**config.mk**
```make
export PLATFORM = asap7
export DESIGN_NAME = life_board_reader
export DESIGN_NICKNAME = d
export VERILOG_FILES = /design/src/rtl/life_pkg.sv /design/src/rtl/row_popcount.sv /design/src/rtl/life_board_reader.sv
export SDC_FILE = /design/constraint.sdc
export NUM_CORES = 1
export LEC_CHECK = 0
export BUFFER_PORTS_ARGS = -buffer_cell BUFx2_ASAP7_75t_R
export CAP_MARGIN = 40
export CELL_PAD_IN_SITES_DETAIL_PLACEMENT = 1
export CELL_PAD_IN_SITES_GLOBAL_PLACEMENT = 2
export CORE_ASPECT_RATIO = 1.4
export CORE_UTILIZATION = 39
export CORNER = BC
export CTS_BUF_LIST = BUFx8_ASAP7_75t_R
export DETAILED_ROUTE_END_ITERATION = 12
export PLACE_DENSITY = 0.81
export SETUP_SLACK_MARGIN = 30.0
export SYNTH_ARGS = -nofsm -noshare
export SYNTH_HDL_FRONTEND = slang
export SYNTH_HIERARCHICAL = 1
export SYNTH_MINIMUM_KEEP_SIZE = 0
export SYNTH_SLANG_ARGS = --single-unit
```
**constraint.sdc**
```tcl
# times in ps, capacitances in fF
create_clock -name clk -period 820 [get_ports clk]
set_input_delay 41 -clock clk [delete_from_list [all_inputs] [get_ports clk]]
set_output_delay 41 -clock clk [all_outputs]
set_load 3 [all_outputs]
```
**src/rtl/life_pkg.sv**
```systemverilog
// rtl/life_pkg.sv - shared Game-of-Life board geometry and reader state encoding
package life_pkg;

  localparam int ROWS    = 16;
  localparam int COLS    = 16;
  localparam int BOARD_W = ROWS * COLS;
  localparam int IDX_W   = $clog2(ROWS);
  localparam int POP_W   = $clog2(BOARD_W + 1);

  typedef enum logic [1:0] {
    IDLE = 2'd0,
    SEND = 2'd1,
    DONE = 2'd2
  } reader_state_e;

endpackage

```
**src/rtl/row_popcount.sv**
```systemverilog
// rtl/row_popcount.sv - combinational live-cell count of one board row
module row_popcount #(
  parameter  int W  = 16,
  localparam int CW = $clog2(W + 1)
) (
  input  logic [W-1:0]  row,
  output logic [CW-1:0] count
);

  always_comb begin
    count = '0;
    for (int i = 0; i < W; i++) begin
      count = count + CW'(row[i]);
    end
  end

endmodule

```
**src/rtl/life_board_reader.sv**
```systemverilog
// rtl/life_board_reader.sv - snapshots the life board and streams it row by row,
// then publishes the live-cell population of that snapshot
module life_board_reader
  import life_pkg::*;
#(
  parameter int ROWS = 16,
  parameter int COLS = 16
) (
  input  logic                                  clk,
  input  logic                                  rst_n,
  input  logic [ROWS*COLS-1:0]                  board,
  input  logic                                  snap_req,
  output logic                                  busy,
  output logic [COLS-1:0]                       row_data,
  output logic [$clog2(ROWS)-1:0]               row_idx,
  output logic                                  row_last,
  output logic                                  row_valid,
  input  logic                                  row_ready,
  output logic [$clog2(ROWS*COLS+1)-1:0]        pop_total,
  output logic                                  pop_valid
);

  localparam int BW  = ROWS * COLS;
  localparam int IW  = $clog2(ROWS);
  localparam int PW  = $clog2(BW + 1);
  localparam int CW  = $clog2(COLS + 1);

  reader_state_e state_q, state_d;
  logic [BW-1:0] shadow_q, shadow_d;
  logic [IW-1:0] row_idx_q, row_idx_d;
  logic [PW-1:0] acc_q, acc_d;
  logic [PW-1:0] pop_total_q, pop_total_d;
  logic          pop_valid_q, pop_valid_d;
  logic          busy_q, busy_d;
  logic          row_valid_q, row_valid_d;
  logic          row_last_q, row_last_d;
  logic [CW-1:0] row_cnt;
  logic          beat_acc;

  // Rows come from the shadow copy so the engine may keep stepping underneath.
  assign row_data = shadow_q[row_idx_q*COLS +: COLS];
  assign beat_acc = row_valid_q & row_ready;

  row_popcount #(.W(COLS)) u_row_popcount (
    .row   (row_data),
    .count (row_cnt)
  );

  always_comb begin
    state_d     = state_q;
    shadow_d    = shadow_q;
    row_idx_d   = row_idx_q;
    acc_d       = acc_q;
    pop_total_d = pop_total_q;
    pop_valid_d = 1'b0;
    busy_d      = busy_q;
    row_valid_d = row_valid_q;
    row_last_d  = row_last_q;
    case (state_q)
      IDLE: begin
        if (snap_req) begin
          shadow_d    = board;
          row_idx_d   = '0;
          acc_d       = '0;
          busy_d      = 1'b1;
          row_valid_d = 1'b1;
          row_last_d  = (ROWS == 1);
          state_d     = SEND;
        end
      end
      SEND: begin
        if (beat_acc) begin
          acc_d = acc_q + PW'(row_cnt);
          if (row_idx_q == IW'(ROWS - 1)) begin
            // Index stays on the last row; it only returns to 0 on the next capture.
            pop_total_d = acc_d;
            pop_valid_d = 1'b1;
            row_valid_d = 1'b0;
            row_last_d  = 1'b0;
            state_d     = DONE;
          end else begin
            row_idx_d  = row_idx_q + IW'(1);
            row_last_d = (row_idx_q == IW'(ROWS - 2));
          end
        end
      end
      DONE: begin
        busy_d  = 1'b0;
        state_d = IDLE;
      end
      default: begin
        busy_d      = 1'b0;
        row_valid_d = 1'b0;
        row_last_d  = 1'b0;
        state_d     = IDLE;
      end
    endcase
  end

  always_ff @(posedge clk or negedge rst_n) begin
    if (!rst_n) begin
      state_q     <= IDLE;
      shadow_q    <= '0;
      row_idx_q   <= '0;
      acc_q       <= '0;
      pop_total_q <= '0;
      pop_valid_q <= 1'b0;
      busy_q      <= 1'b0;
      row_valid_q <= 1'b0;
      row_last_q  <= 1'b0;
    end else begin
      state_q     <= state_d;
      shadow_q    <= shadow_d;
      row_idx_q   <= row_idx_d;
      acc_q       <= acc_d;
      pop_total_q <= pop_total_d;
      pop_valid_q <= pop_valid_d;
      busy_q      <= busy_d;
      row_valid_q <= row_valid_d;
      row_last_q  <= row_last_d;
    end
  end

  assign busy      = busy_q;
  assign row_idx   = row_idx_q;
  assign row_last  = row_last_q;
  assign row_valid = row_valid_q;
  assign pop_total = pop_total_q;
  assign pop_valid = pop_valid_q;

endmodule
```
Word level (Yosys, flattened, before mapping)
Index checks and enable logic that the tools add are counted.

Bits in read-only memories: 0. Register bits: 284. Input port bits: 260. Latch bits: 0. Memories kept: 0. Memory bits (writable): 0.

Order comparisons: 0. Divide/modulo/power cells: 0. Bitwise gates (word level): 3. $add $sub $neg: 17. $mul: 0. Reduce and logical (&&, ||, !) cells: 10. Multiplexer cells: 23. Equality and inequality tests: 8. Shift operators: 1.

Operators with widths (count): 256-bit by 9-bit variable part select with 16-bit output (1); 5-bit by 1-bit adder with 5-bit output (14); 9-bit two-way mux (2); 9-bit one-hot mux with 2 select lines (1); 4-bit two-way mux (3); 3-bit AND reduction (4); 9-bit by 5-bit adder with 9-bit output (1); 1-bit two-way mux (9); 4-bit equality test (second input constant) (2); 2-bit != test (second input constant) (4); 4-bit one-hot mux with 2 select lines (1); 4-bit AND reduction (2); 2-bit two-way mux (3); 1-bit one-hot mux with 3 select lines (2); 4-bit by 1-bit adder with 4-bit output (second input constant) (1); 2-bit one-hot mux with 2 select lines (1); 2-bit AND reduction (2); 1-bit by 1-bit adder with 2-bit output (1); 2-bit by 1-bit equality test with 1-bit output (second input constant) (1); 2-bit equality test (second input constant) (1); 2-bit zero test (1); 1-bit inverter (2); 1-bit one-hot mux with 2 select lines (1); 2-bit nonzero test (1); 1-bit AND (1).

Depth between registers and ports, before layout
Gate-level depths: netlist of run 1.

Word-level depth: 19. Depth in mapped cells: 28.

By module
Netlist of run 1, hierarchy kept.

Modules (own cells, without submodules): life_board_reader (sequential area each 107.659 um2, area an instance 215.142 um2, times used 1, cells each 1519); row_popcount (sequential area each 0.000 um2, area an instance 5.001 um2, times used 1, cells each 50).

Worst setup path before layout of run 1
Ideal clock, no wire load.

Path kind: register -> register. Start point: reg row_idx_q[1], in the netlist row_idx[1]. End point: reg acc_q[7]. Cell stages (with the launch flop): 29. Clock period less this slack: 639.2 ps. Data arrival time: 623.6 ps. Library setup time: 15.6 ps. Data required time: 804.4 ps. Path slack: 180.8 ps. Path through: DFFASRHQNx1 -> BUFx3 -> BUFx3 -> BUFx3 -> NAND2x1 -> OA211x2 -> OR3x1 -> AND3x1 -> AO21x1 -> INVx1 -> FAx1 -> INVx1 -> FAx1 -> INVx1 -> FAx1 -> INVx1 -> FAx1 -> INVx1 -> FAx1 -> FAx1 -> XNOR2x2 -> XNOR2x1 -> INVx2 -> OA211x2 -> OR4x1 -> AO21x1 -> BUFx3 -> OR3x1 -> AOI22x1.

Elaborated cells between the ends (all ways): 19. Classes of those cells: add/sub (16); shift (1); mux (2).

RTL lines: from (decl) (line life_board_reader.sv:30) `logic [IW-1:0] row_idx_q, row_idx_d;`; from (signal assigned) (line life_board_reader.sv:114) `row_idx_q <= row_idx_d;`; 256-bit by 9-bit variable part select with 16-bit output (line life_board_reader.sv:41) `assign row_data = shadow_q[row_idx_q*COLS +: COLS];`; via row_data[9] (line life_board_reader.sv:14) `output logic [COLS-1:0] row_data,`; 5-bit by 1-bit adder with 5-bit output (7 in a row) (line row_popcount.sv:13) `count = count + CW'(row[i]);`; via row_cnt[2] (line life_board_reader.sv:37) `logic [CW-1:0] row_cnt;`; 9-bit by 5-bit adder with 9-bit output (line life_board_reader.sv:73) `acc_d = acc_q + PW'(row_cnt);`; 9-bit two-way mux (line life_board_reader.sv:72) `if (beat_acc) begin`; 9-bit one-hot mux with 2 select lines (line life_board_reader.sv:59) `case (state_q)`; to (signal assigned) (line life_board_reader.sv:105) `acc_q <= '0;`; to (signal assigned) (line life_board_reader.sv:115) `acc_q <= acc_d;`; to (decl) (line life_board_reader.sv:31) `logic [PW-1:0] acc_q, acc_d;`.

The timed path passes the listed nets, and every way through them passes these cells. The select of a mux whose other input is x is not followed. A chain may end at the register's enable or synchronous reset.

Worst setup path after layout of run 1
Start point: reg row_idx_q[0], in the netlist row_idx[0]. End point: reg acc_q[7].

Cells in the longest elaborated chain, start to end: 19.

RTL lines (line): 256-bit by 9-bit variable part select with 16-bit output * (life_board_reader.sv:41); 1-bit by 1-bit adder with 2-bit output (row_popcount.sv:13); 5-bit by 1-bit adder with 5-bit output (13 in a row) (row_popcount.sv:13); 5-bit by 1-bit adder with 5-bit output * (row_popcount.sv:13); via row_cnt[2] (life_board_reader.sv:37); 9-bit by 5-bit adder with 9-bit output * (life_board_reader.sv:73); 9-bit two-way mux * (life_board_reader.sv:72); 9-bit one-hot mux with 2 select lines * (life_board_reader.sv:59).

Mark *: on every way through the listed nets, which the timed path passes. The rest lies on a longest branch. The select of a mux whose other input is x is not followed.

==> metrics.csv, run 1 <==
metric;value;unit
fmax;1350;MHz
WP buf/inv;7;
Synth top area share;48.9;%
setup TNS;0;ps
r2r setup slk;80;ps
post-synthesis sequential area ratio;48.9;%
Crit path max-delay family;adder cells;
total core area;557;um2
hold buffers post-CTS;295;
number of I/O pins;293;
final weighted congestion in routability-driven placement;0.583;
Clock Latency Late Sink;64;ps
gr usage total;12.0;%
share of layout cells above drive strength 1;40.9;%
Critical Path Max Stage Delay;68;ps
Pins Over Slew Limit;0;
top cells by area, synth;DFFASRHQNx1, AO21x1, OA211x2;
routed vias/inst;6.76;
Slew HR;17.8;%
Worst Path Required;867;ps
Die Ht;30.1;um
area grow syn2layout;29.2;%
num rows;103;
Setup crit end kind;register;
crit path kind;reg -> reg;
H-tree depth;2;
antenna viol nets, final;0;
Tmin final;740;ps
# Max-Cap Violations;0;
dominant cell type by area after synthesis;DFFASRHQNx1;
Yosys reg bits;284;
mean post-synth cell area;0.140;um2
largest net degree at the start of global routing;117;
WL M3;3360;um
cts bufs inserted;34;
post-DP HPWL;4620;um
Pre-antenna DRT Iters;4;
Final Hold Vio Count;0;
fillers;3912;
prevailing post-synth register cell;DFFASRHQNx1;
clock net sink count;284;
setup bufs post-CTS;0;
skew final;4.06;ps
fin nets;2660;
vias in the first global route;16900;
maximum root-to-sink buffer count;3;
IO Port Bufs;292;
register clock-pin slew on the reported worst setup and hold paths;12;ps
vias;17700;
CP max stage cell;OA211x2;
most common cell after layout, fill and taps aside;BUFx2;
first-pass GRT wire length;9930;um
RSZ-0062 raised after global routing;no;
DRT Wirelength;6670;um
DR WL M4;626;um
Post-route DRC;0;
Initial Util;39.5;%
Crit path arrival time;787;ps
post-CTS resize count;0;
Async SR Flop Fraction;100;%
most frequent cells in the layout;BUFx2, AO21x1, DFFASRHQNx1, TIEHIx1, INVx1;
crit-path cells;BUFx6f, OA211x2, OR3x1, AND3x1, AO21x1, INVx1, FAx1, INVx1, FAx1, INVx1, FAx1, INVx1, FAx1, INVx1, FAx1, FAx1, XNOR2x2, XNOR2x1, INVx2, OA211x2, OR4x1, AO21x1, OR3x1, AOI22x1;
Worst Setup Start Kind;register;
Die ar.;665;um2
Yosys warning count;33;
period utilization;90.2;%
HP Class;in -> reg;
Slew @ Worst Pin;263;ps
Root Buffer;BUFx8;
DR WL/cell;2.55;um
cell mode on critical path;FAx1;
WL M2;2480;um
Non-Filler Instances;2614;
GRT Residual Overflow;0;
Die Wd;22.1;um
outcome;completed;
worst-path maximum fanout;74;
CTS tree;done;
1st-iter DRT viols;443;
Cells after DPL;2253;
Post-Synthesis Cell Area;220;um2
Antenna diodes;0;
Setup Viol. Count Final;0;
Synth Instances;1569;
count of cell types in the netlist;43;
routing by layer:
| layer | vias up | global-route usage (%) |
|---|---|---|
| M7 | - | 0 |
| M6 | 0 | 0 |
| M5 | 2 | 2.42 |
| M4 | 170 | 3.37 |
| M3 | 1049 | 25.3 |
| M2 | 9984 | 27.4 |
| M1 | 6469 | - |
final timing paths:
kind | start | endpoint | cells past startpoint
setup / recovery | row_idx[0] | acc_q[7] | 24
hold / removal | board[196] | shadow_q[196] | 3
setup reg to reg | row_idx[0] | acc_q[7] | 24
hold reg to reg | acc_q[8] | acc_q[8] | 1
max in group asynchronous | rst_n | shadow_q[12] | 3
min in group asynchronous | rst_n | shadow_q[159] | 3
cells in the mapped netlist, types with 3 or more instances:
cell type,count
AND2x2,118
AND2x4,3
AND3x1,19
AO21x1,316
BUFx2,92
BUFx3,20
DFFASRHQNx1,284
FAx1,11
INVx1,162
INVx2,4
MAJx2,5
NAND2x1,120
NOR2x1,146
OA211x2,115
OA21x2,27
OAI21x1,24
OAI22x1,4
OR2x2,21
OR3x1,36
OR4x1,3
XNOR2x2,10
XOR2x2,3
logic make-up after synthesis:
| family | share of synthesized area (%) |
|---|---|
| AO/OA/AOI/OAI | 22.1 |
| XOR/XNOR | 1.03 |
| adder cells (fa/ha/maj) | 1.32 |
| buffers and inverters | 7.59 |
| flip-flops | 48.9 |
| other | 0.0199 |
| AND/OR/NAND/NOR | 19.0 |
cell type report:
class | instances | area (um2) | share of cell area [%]
clock buffer | 44 | 7.70 | 2.71
clock inverter | 11 | 0.510 | 0.179
inverter | 169 | 7.60 | 2.67
multi-input combinational | 999 | 95.9 | 33.7
sequential | 284 | 108 | 37.9
tap | 206 | 6.01 | 2.11
tie | 284 | 12.4 | 4.37
timing repair buffer | 617 | 46.5 | 16.4
state kept, by name, indices dropped and copies added (netlist names):
name / count
row_last: 1
row_valid: 1
pop_valid: 1
shadow_q: 256
row_idx: 4
pop_total: 9
acc_q: 9
busy: 1
state_q: 2
tightest hold or removal path, cell delays in order:
cell and delay [ps]:
BUFx2 10, BUFx2 12, AO21x1 14
through the flow:
step	hold slack [ps]	instance area, um2	utilization [%]	setup slack (ps)
global placement	38.1	253	45.4	126
floorplan	24.1	233	-	181
global route	-0.117	284	51.0	65.8
detailed placement	38.6	253	45.5	111
finish	2.98	284	51.0	80.0
CTS	0.00385	283	50.8	108
Power of run 1 is left out: the tool's default activity adds up to more than one toggle a clock period on the data nets, which glitch-free logic cannot reach.
==> inputs of run 2 (changes only) <==
Settings changed: REMOVE_ABC_BUFFERS set to 1.
==> run 2 against run 1 <==
  * Worst setup slack got worse by 8.9 ps
  * Maximum frequency decreased by 1.2%
  * Clock skew increased by 0.73 ps
  * Cell count increased by 1.7%
==> metrics.csv, run 2 (synthesis results as in run 1) <==
metric;value;unit;change
fin area;288;um2;+1.3%
maximum root-to-sink buffer count;3;;unchanged
worst reg2reg path startpoint;row_idx[0];;
Crit path arrival time;796;ps;+9 ps
Crit path max-delay family;adder cells;;
routed vias/inst;6.58;;-2.6%
Worst Path Required;867;ps;about the same
Worst setup endpoint;acc_q[7];;
worst-path maximum fanout;84;;+14%
Pins Over Slew Limit;0;;unchanged
Root Buffer;BUFx8;;
HP Class;in -> async;;
largest net degree at the start of global routing;113;;-3.4%
WP depth;25;;+4.2%
Reg2Reg Depth;25;;+4.2%
period utilization;91.3;%;+1.1 points
M4 Usage GRT;2.60;%;-0.77 points
CP startpoint;row_idx[0];;
IO Port Bufs;292;;unchanged
M2 Track Usage GR;24.1;%;-3.3 points
cts bufs inserted;35;;+2.9%
1st-iter DRT viols;347;;-22%
total core area;557;um2;unchanged
Critical Path Max Stage Delay;60;ps;-8 ps
Die Ht;30.1;um;unchanged
outcome;completed;;
Setup Viol. Count Final;0;;unchanged
Antenna diodes;0;;unchanged
Slew @ Worst Pin;286;ps;+23.3 ps
Slew HR;10.5;%;-7.3 points
DR WL M4;479;um;-23%
reg2reg end;acc_q[7];;
setup bufs post-CTS;0;;unchanged
global route hottest layer;M3;;
final setup margin;71.2;ps;-8.88 ps
max reg flops;256;;unchanged
most frequent cells in the layout;BUFx2, AO21x1, DFFASRHQNx1, TIEHIx1, INVx1;;
WP buf/inv;8;;+1
share of layout cells above drive strength 1;42.3;%;+1.4 points
skew final;4.80;ps;+0.733 ps
vias in the first global route;17400;;+3.2%
register clock-pin slew on the reported worst setup and hold paths;12;ps;about the same
GRT Residual Overflow;0;;unchanged
Die Wd;22.1;um;unchanged
crit path kind;reg -> reg;;
antenna viol nets, final;0;;unchanged
setup TNS;0;ps;unchanged
Worst Setup Start Kind;register;;
fin nets;2700;;+1.5%
CP max stage cell;OA211x2;;
area grow syn2layout;30.8;%;
WL M2;2220;um;-10%
Tmin final;749;ps;+8.88 ps
post-DP HPWL;3850;um;-17%
Pre-antenna DRT Iters;4;;unchanged
Die ar.;665;um2;unchanged
cell mode on critical path;FAx1;;
DR WL/cell;2.30;um;-10%
Clock Latency Late Sink;64;ps;about the same
post-CTS resize count;0;;unchanged
DRT Wirelength;6100;um;-8.5%
# Max-Cap Violations;0;;unchanged
Setup crit end kind;register;;
r2r setup slk;71;ps;-9 ps
Final Hold Vio Count;0;;unchanged
most common cell after layout, fill and taps aside;BUFx2;;
WL M3;3190;um;-5.0%
final weighted congestion in routability-driven placement;0.547;;-6.1%
first-pass GRT wire length;9410;um;-5.3%
H-tree depth;2;;unchanged
GRT M3 Usage;24.7;%;-0.59 points
fmax;1340;MHz;-1.2%
Reg with most FFs;shadow_q;;
Place WS;103;ps;-7.31 ps
hold buffers post-CTS;339;;+15%
Initial Util;39.5;%;unchanged
Post-route DRC;0;;unchanged
clock net sink count;284;;unchanged
gr usage total;11.1;%;-0.88 points
Placed Instance Area;253;um2;about the same
RSZ-0062 raised after global routing;no;;
CTS tree;done;;
num rows;103;;unchanged
vias;17500;;-1.0%
number of I/O pins;293;;unchanged
-- run 2: area by class of cell --
cell class | count | area [um2]
multi-input combinational | 999 | 95.9
timing repair buffer | 656 | 49.5
tap | 206 | 6.01
clock inverter | 16 | 1.27
sequential | 284 | 108
clock buffer | 44 | 7.70
inverter | 169 | 7.61
tie | 284 | 12.4
fill | 4010 | 269
-- run 2: worst min path at each step --
stage / endpoint / cells past startpoint / from / slack (ps)
detailed placement: acc_q[8] / 1 / acc_q[8] / 38
finish: shadow_q[101] / 3 / rst_n / 3
global route: shadow_q[139] / 3 / board[139] / 0.08
CTS: shadow_q[132] / 3 / board[132] / 0.0008
floorplan: acc_q[0] / 0 / rst_n / 24
global placement: acc_q[8] / 1 / acc_q[8] / 38
-- run 2: metrics by stage --
| stage | cells | hold slack (ps) | util [%] |
|---|---|---|---|
| 6_report | 2658 | 2.75 | 51.7 |
| 3_5_place_dp | 2253 | 38.4 | 45.5 |
| 3_3_place_gp | 2251 | 37.9 | 45.4 |
| 5_1_grt | 2658 | 0.0811 | 51.7 |
| 4_1_cts | 2652 | 0.000777 | 51.5 |
| 2_1_floorplan | 1736 | 24.1 | - |
-- run 2: worst register-to-register path: stages, from the launching register on --
cell and delay (ps):
DFFASRHQNx1 49, BUFx6f 26, BUFx16f 35, OA211x2 100, OR3x1 21, AND3x1 15, AO21x1 19, INVx1 11
FAx1 40, INVx1 12, FAx1 33, INVx1 18, FAx1 41, INVx1 12, FAx1 45, INVx1 13
FAx1 25, FAx1 29, XNOR2x2 29, XNOR2x1 20, INVx2 11, OA211x2 25, OR4x1 32, AO21x1 33
OR3x1 29, AOI22x1 11
-- run 2: per-layer routing --
metal	vias to the layer above	part of all wire [%]
M1	6552	-
M2	9898	36
M3	861	52
M4	187	7.8
M5	0	3.4
M6	0	0
M7	-	0
Power of run 2 is left out for the same reason.
==> inputs of run 3 (changes only) <==
Settings changed: PLACE_DENSITY 0.81 to 0.85.
==> run 3 against run 2 <==
  * The run now ends with hold timing unresolved
  * Via count increased by 0.96%
  * Global-route usage is 0.10 points higher
  * Sequential share of layout area is essentially flat
  * Clock-buffer cell count decreased by 3
  * Clock skew grew 0.49 ps
==> metrics.csv, run 3 (synthesis results as in run 1) <==
metric;value;unit;change
outcome;finished with violations;;
failing checks;hold timing;;
Setup Viol. Count Final;0;;unchanged
post-CTS resize count;0;;unchanged
Place WS;99.4;ps;-3.96 ps
area grow syn2layout;30.8;%;about the same
Antenna diodes;0;;unchanged
worst reg2reg path startpoint;row_idx[0];;
global route hottest layer;M3;;
gr usage total;11.2;%;+0.10 points
number of I/O pins;293;;unchanged
HP Class;in -> async;;
Worst Setup Start Kind;register;;
WHS;-1.41;ps;-4.16 ps
Post-route DRC;0;;unchanged
period utilization;91.0;%;-0.37 points
vias;17700;;+0.96%
Final Hold Vio Count;1;;+1
Clock Latency Late Sink;64;ps;about the same
clock net sink count;284;;unchanged
Crit path arrival time;793;ps;-2 ps
Reg2Reg Depth;25;;unchanged
largest net degree at the start of global routing;107;;-5.3%
share of layout cells above drive strength 1;42.2;%;-0.080 points
M2 Track Usage GR;24.2;%;+0.15 points
Pre-antenna DRT Iters;4;;unchanged
GRT Residual Overflow;0;;unchanged
worst-path maximum fanout;81;;-3.6%
cts bufs inserted;35;;unchanged
r2r setup slk;74;ps;+3 ps
DRT Wirelength;6160;um;+0.95%
maximum root-to-sink buffer count;3;;unchanged
Slew HR;12.5;%;+2.0 points
Root Buffer;BUFx8;;
antenna viol nets, final;0;;unchanged
Setup crit end kind;register;;
IO Port Bufs;292;;unchanged
Placed Instance Area;254;um2;+0.36%
final weighted congestion in routability-driven placement;0.544;;-0.64%
final setup margin;74.2;ps;+3.02 ps
Worst Path Required;868;ps;about the same
DR WL/cell;2.31;um;+0.69%
max reg flops;256;;unchanged
# Max-Cap Violations;0;;unchanged
1st-iter DRT viols;414;;+19%
skew final;5.29;ps;+0.495 ps
fin area;288;um2;about the same
fin nets;2712;;+0.44%
Pins Over Slew Limit;0;;unchanged
first-pass GRT wire length;9500;um;+1.0%
num rows;103;;unchanged
reg2reg end;acc_q[7];;
post-DP HPWL;3970;um;+3.2%
M4 Usage GRT;2.74;%;+0.14 points
total core area;557;um2;unchanged
Initial Util;39.5;%;unchanged
final core occ;51.7;%;about the same
RSZ-0062 raised after global routing;no;;
Slew @ Worst Pin;280;ps;-6.37 ps
routed vias/inst;6.63;;+0.69%
vias in the first global route;17500;;+0.14%
crit path kind;reg -> reg;;
Die ar.;665;um2;unchanged
CTS tree;done;;
GRT M3 Usage;24.8;%;+0.058 points
fmax;1340;MHz;+0.40%
most frequent cells in the layout;BUFx2, AO21x1, DFFASRHQNx1, TIEHIx1, INVx1;;
most common cell after layout, fill and taps aside;BUFx2;;
Tmin final;746;ps;-3.02 ps
Die Wd;22.1;um;unchanged
Die Ht;30.1;um;unchanged
Reg with most FFs;shadow_q;;
register clock-pin slew on the reported worst setup and hold paths;12;ps;about the same
H-tree depth;2;;unchanged
==> run 3: final cells by class <==
cell class / instances / area (um2)
fillers: 3980 / 269
clock inverters: 14 / 0.758
multi-input cells: 999 / 95.9
tie cells: 284 / 12.4
flip-flops and latches: 284 / 108
clock buffers: 41 / 7.17
well taps: 206 / 6.01
repair buffers: 668 / 50.5
inverters: 169 / 7.61
==> run 3: metal layers <==
layer	wire length, um	vias up
M1	-	6572
M2	2200	9982
M3	3230	910
M4	494	202
M5	231	0
M6	0	0
M7	0	-
==> run 3: what timing repair did <==
item / in CTS / in global routing
setup buffers: 0 / 0
endpoints found under the hold margin: 251 / 6
hold buffers: 349 / 5
==> run 3: worst max-delay path by stage <==
stage / startpoint / to / slack (ps) / depth (start not counted)
after floorplan: row_idx[0] / acc_q[7] / -368 / 24
after global placement: row_idx[0] / acc_q[7] / 103 / 24
after detailed placement: row_idx[1] / acc_q[7] / 99 / 22
after CTS: row_idx[1] / acc_q[7] / 94 / 22
after global routing: row_idx[0] / acc_q[7] / 61 / 25
final: row_idx[0] / acc_q[7] / 74 / 25
==> run 3: through the flow <==
stage	TNS [ps]	std cells	hold slack [ps]
2_1_floorplan	-63062	1736	24.1
3_3_place_gp	0	2252	38.0
3_5_place_dp	0	2256	38.7
4_1_cts	0	2660	0.0214
5_1_grt	0	2665	0.00408
6_report	0	2665	-1.41
==> run 3: critical path: stages (launching register included) <==
cell	delay (ps)
DFFASRHQNx1	48
BUFx6f	21
BUFx16f	26
OA211x2	64
OR3x1	21
AND3x1	13
AO21x1	18
INVx1	13
FAx1	33
INVx1	14
FAx1	37
INVx1	17
FAx1	40
INVx1	12
FAx1	45
INVx1	13
FAx1	26
FAx1	28
XNOR2x2	29
XNOR2x1	19
INVx2	10
OA211x2	25
OR4x1	32
AO21x1	33
OR3x1	28
AOI22x1	11
Power of run 3 is left out for the same reason.
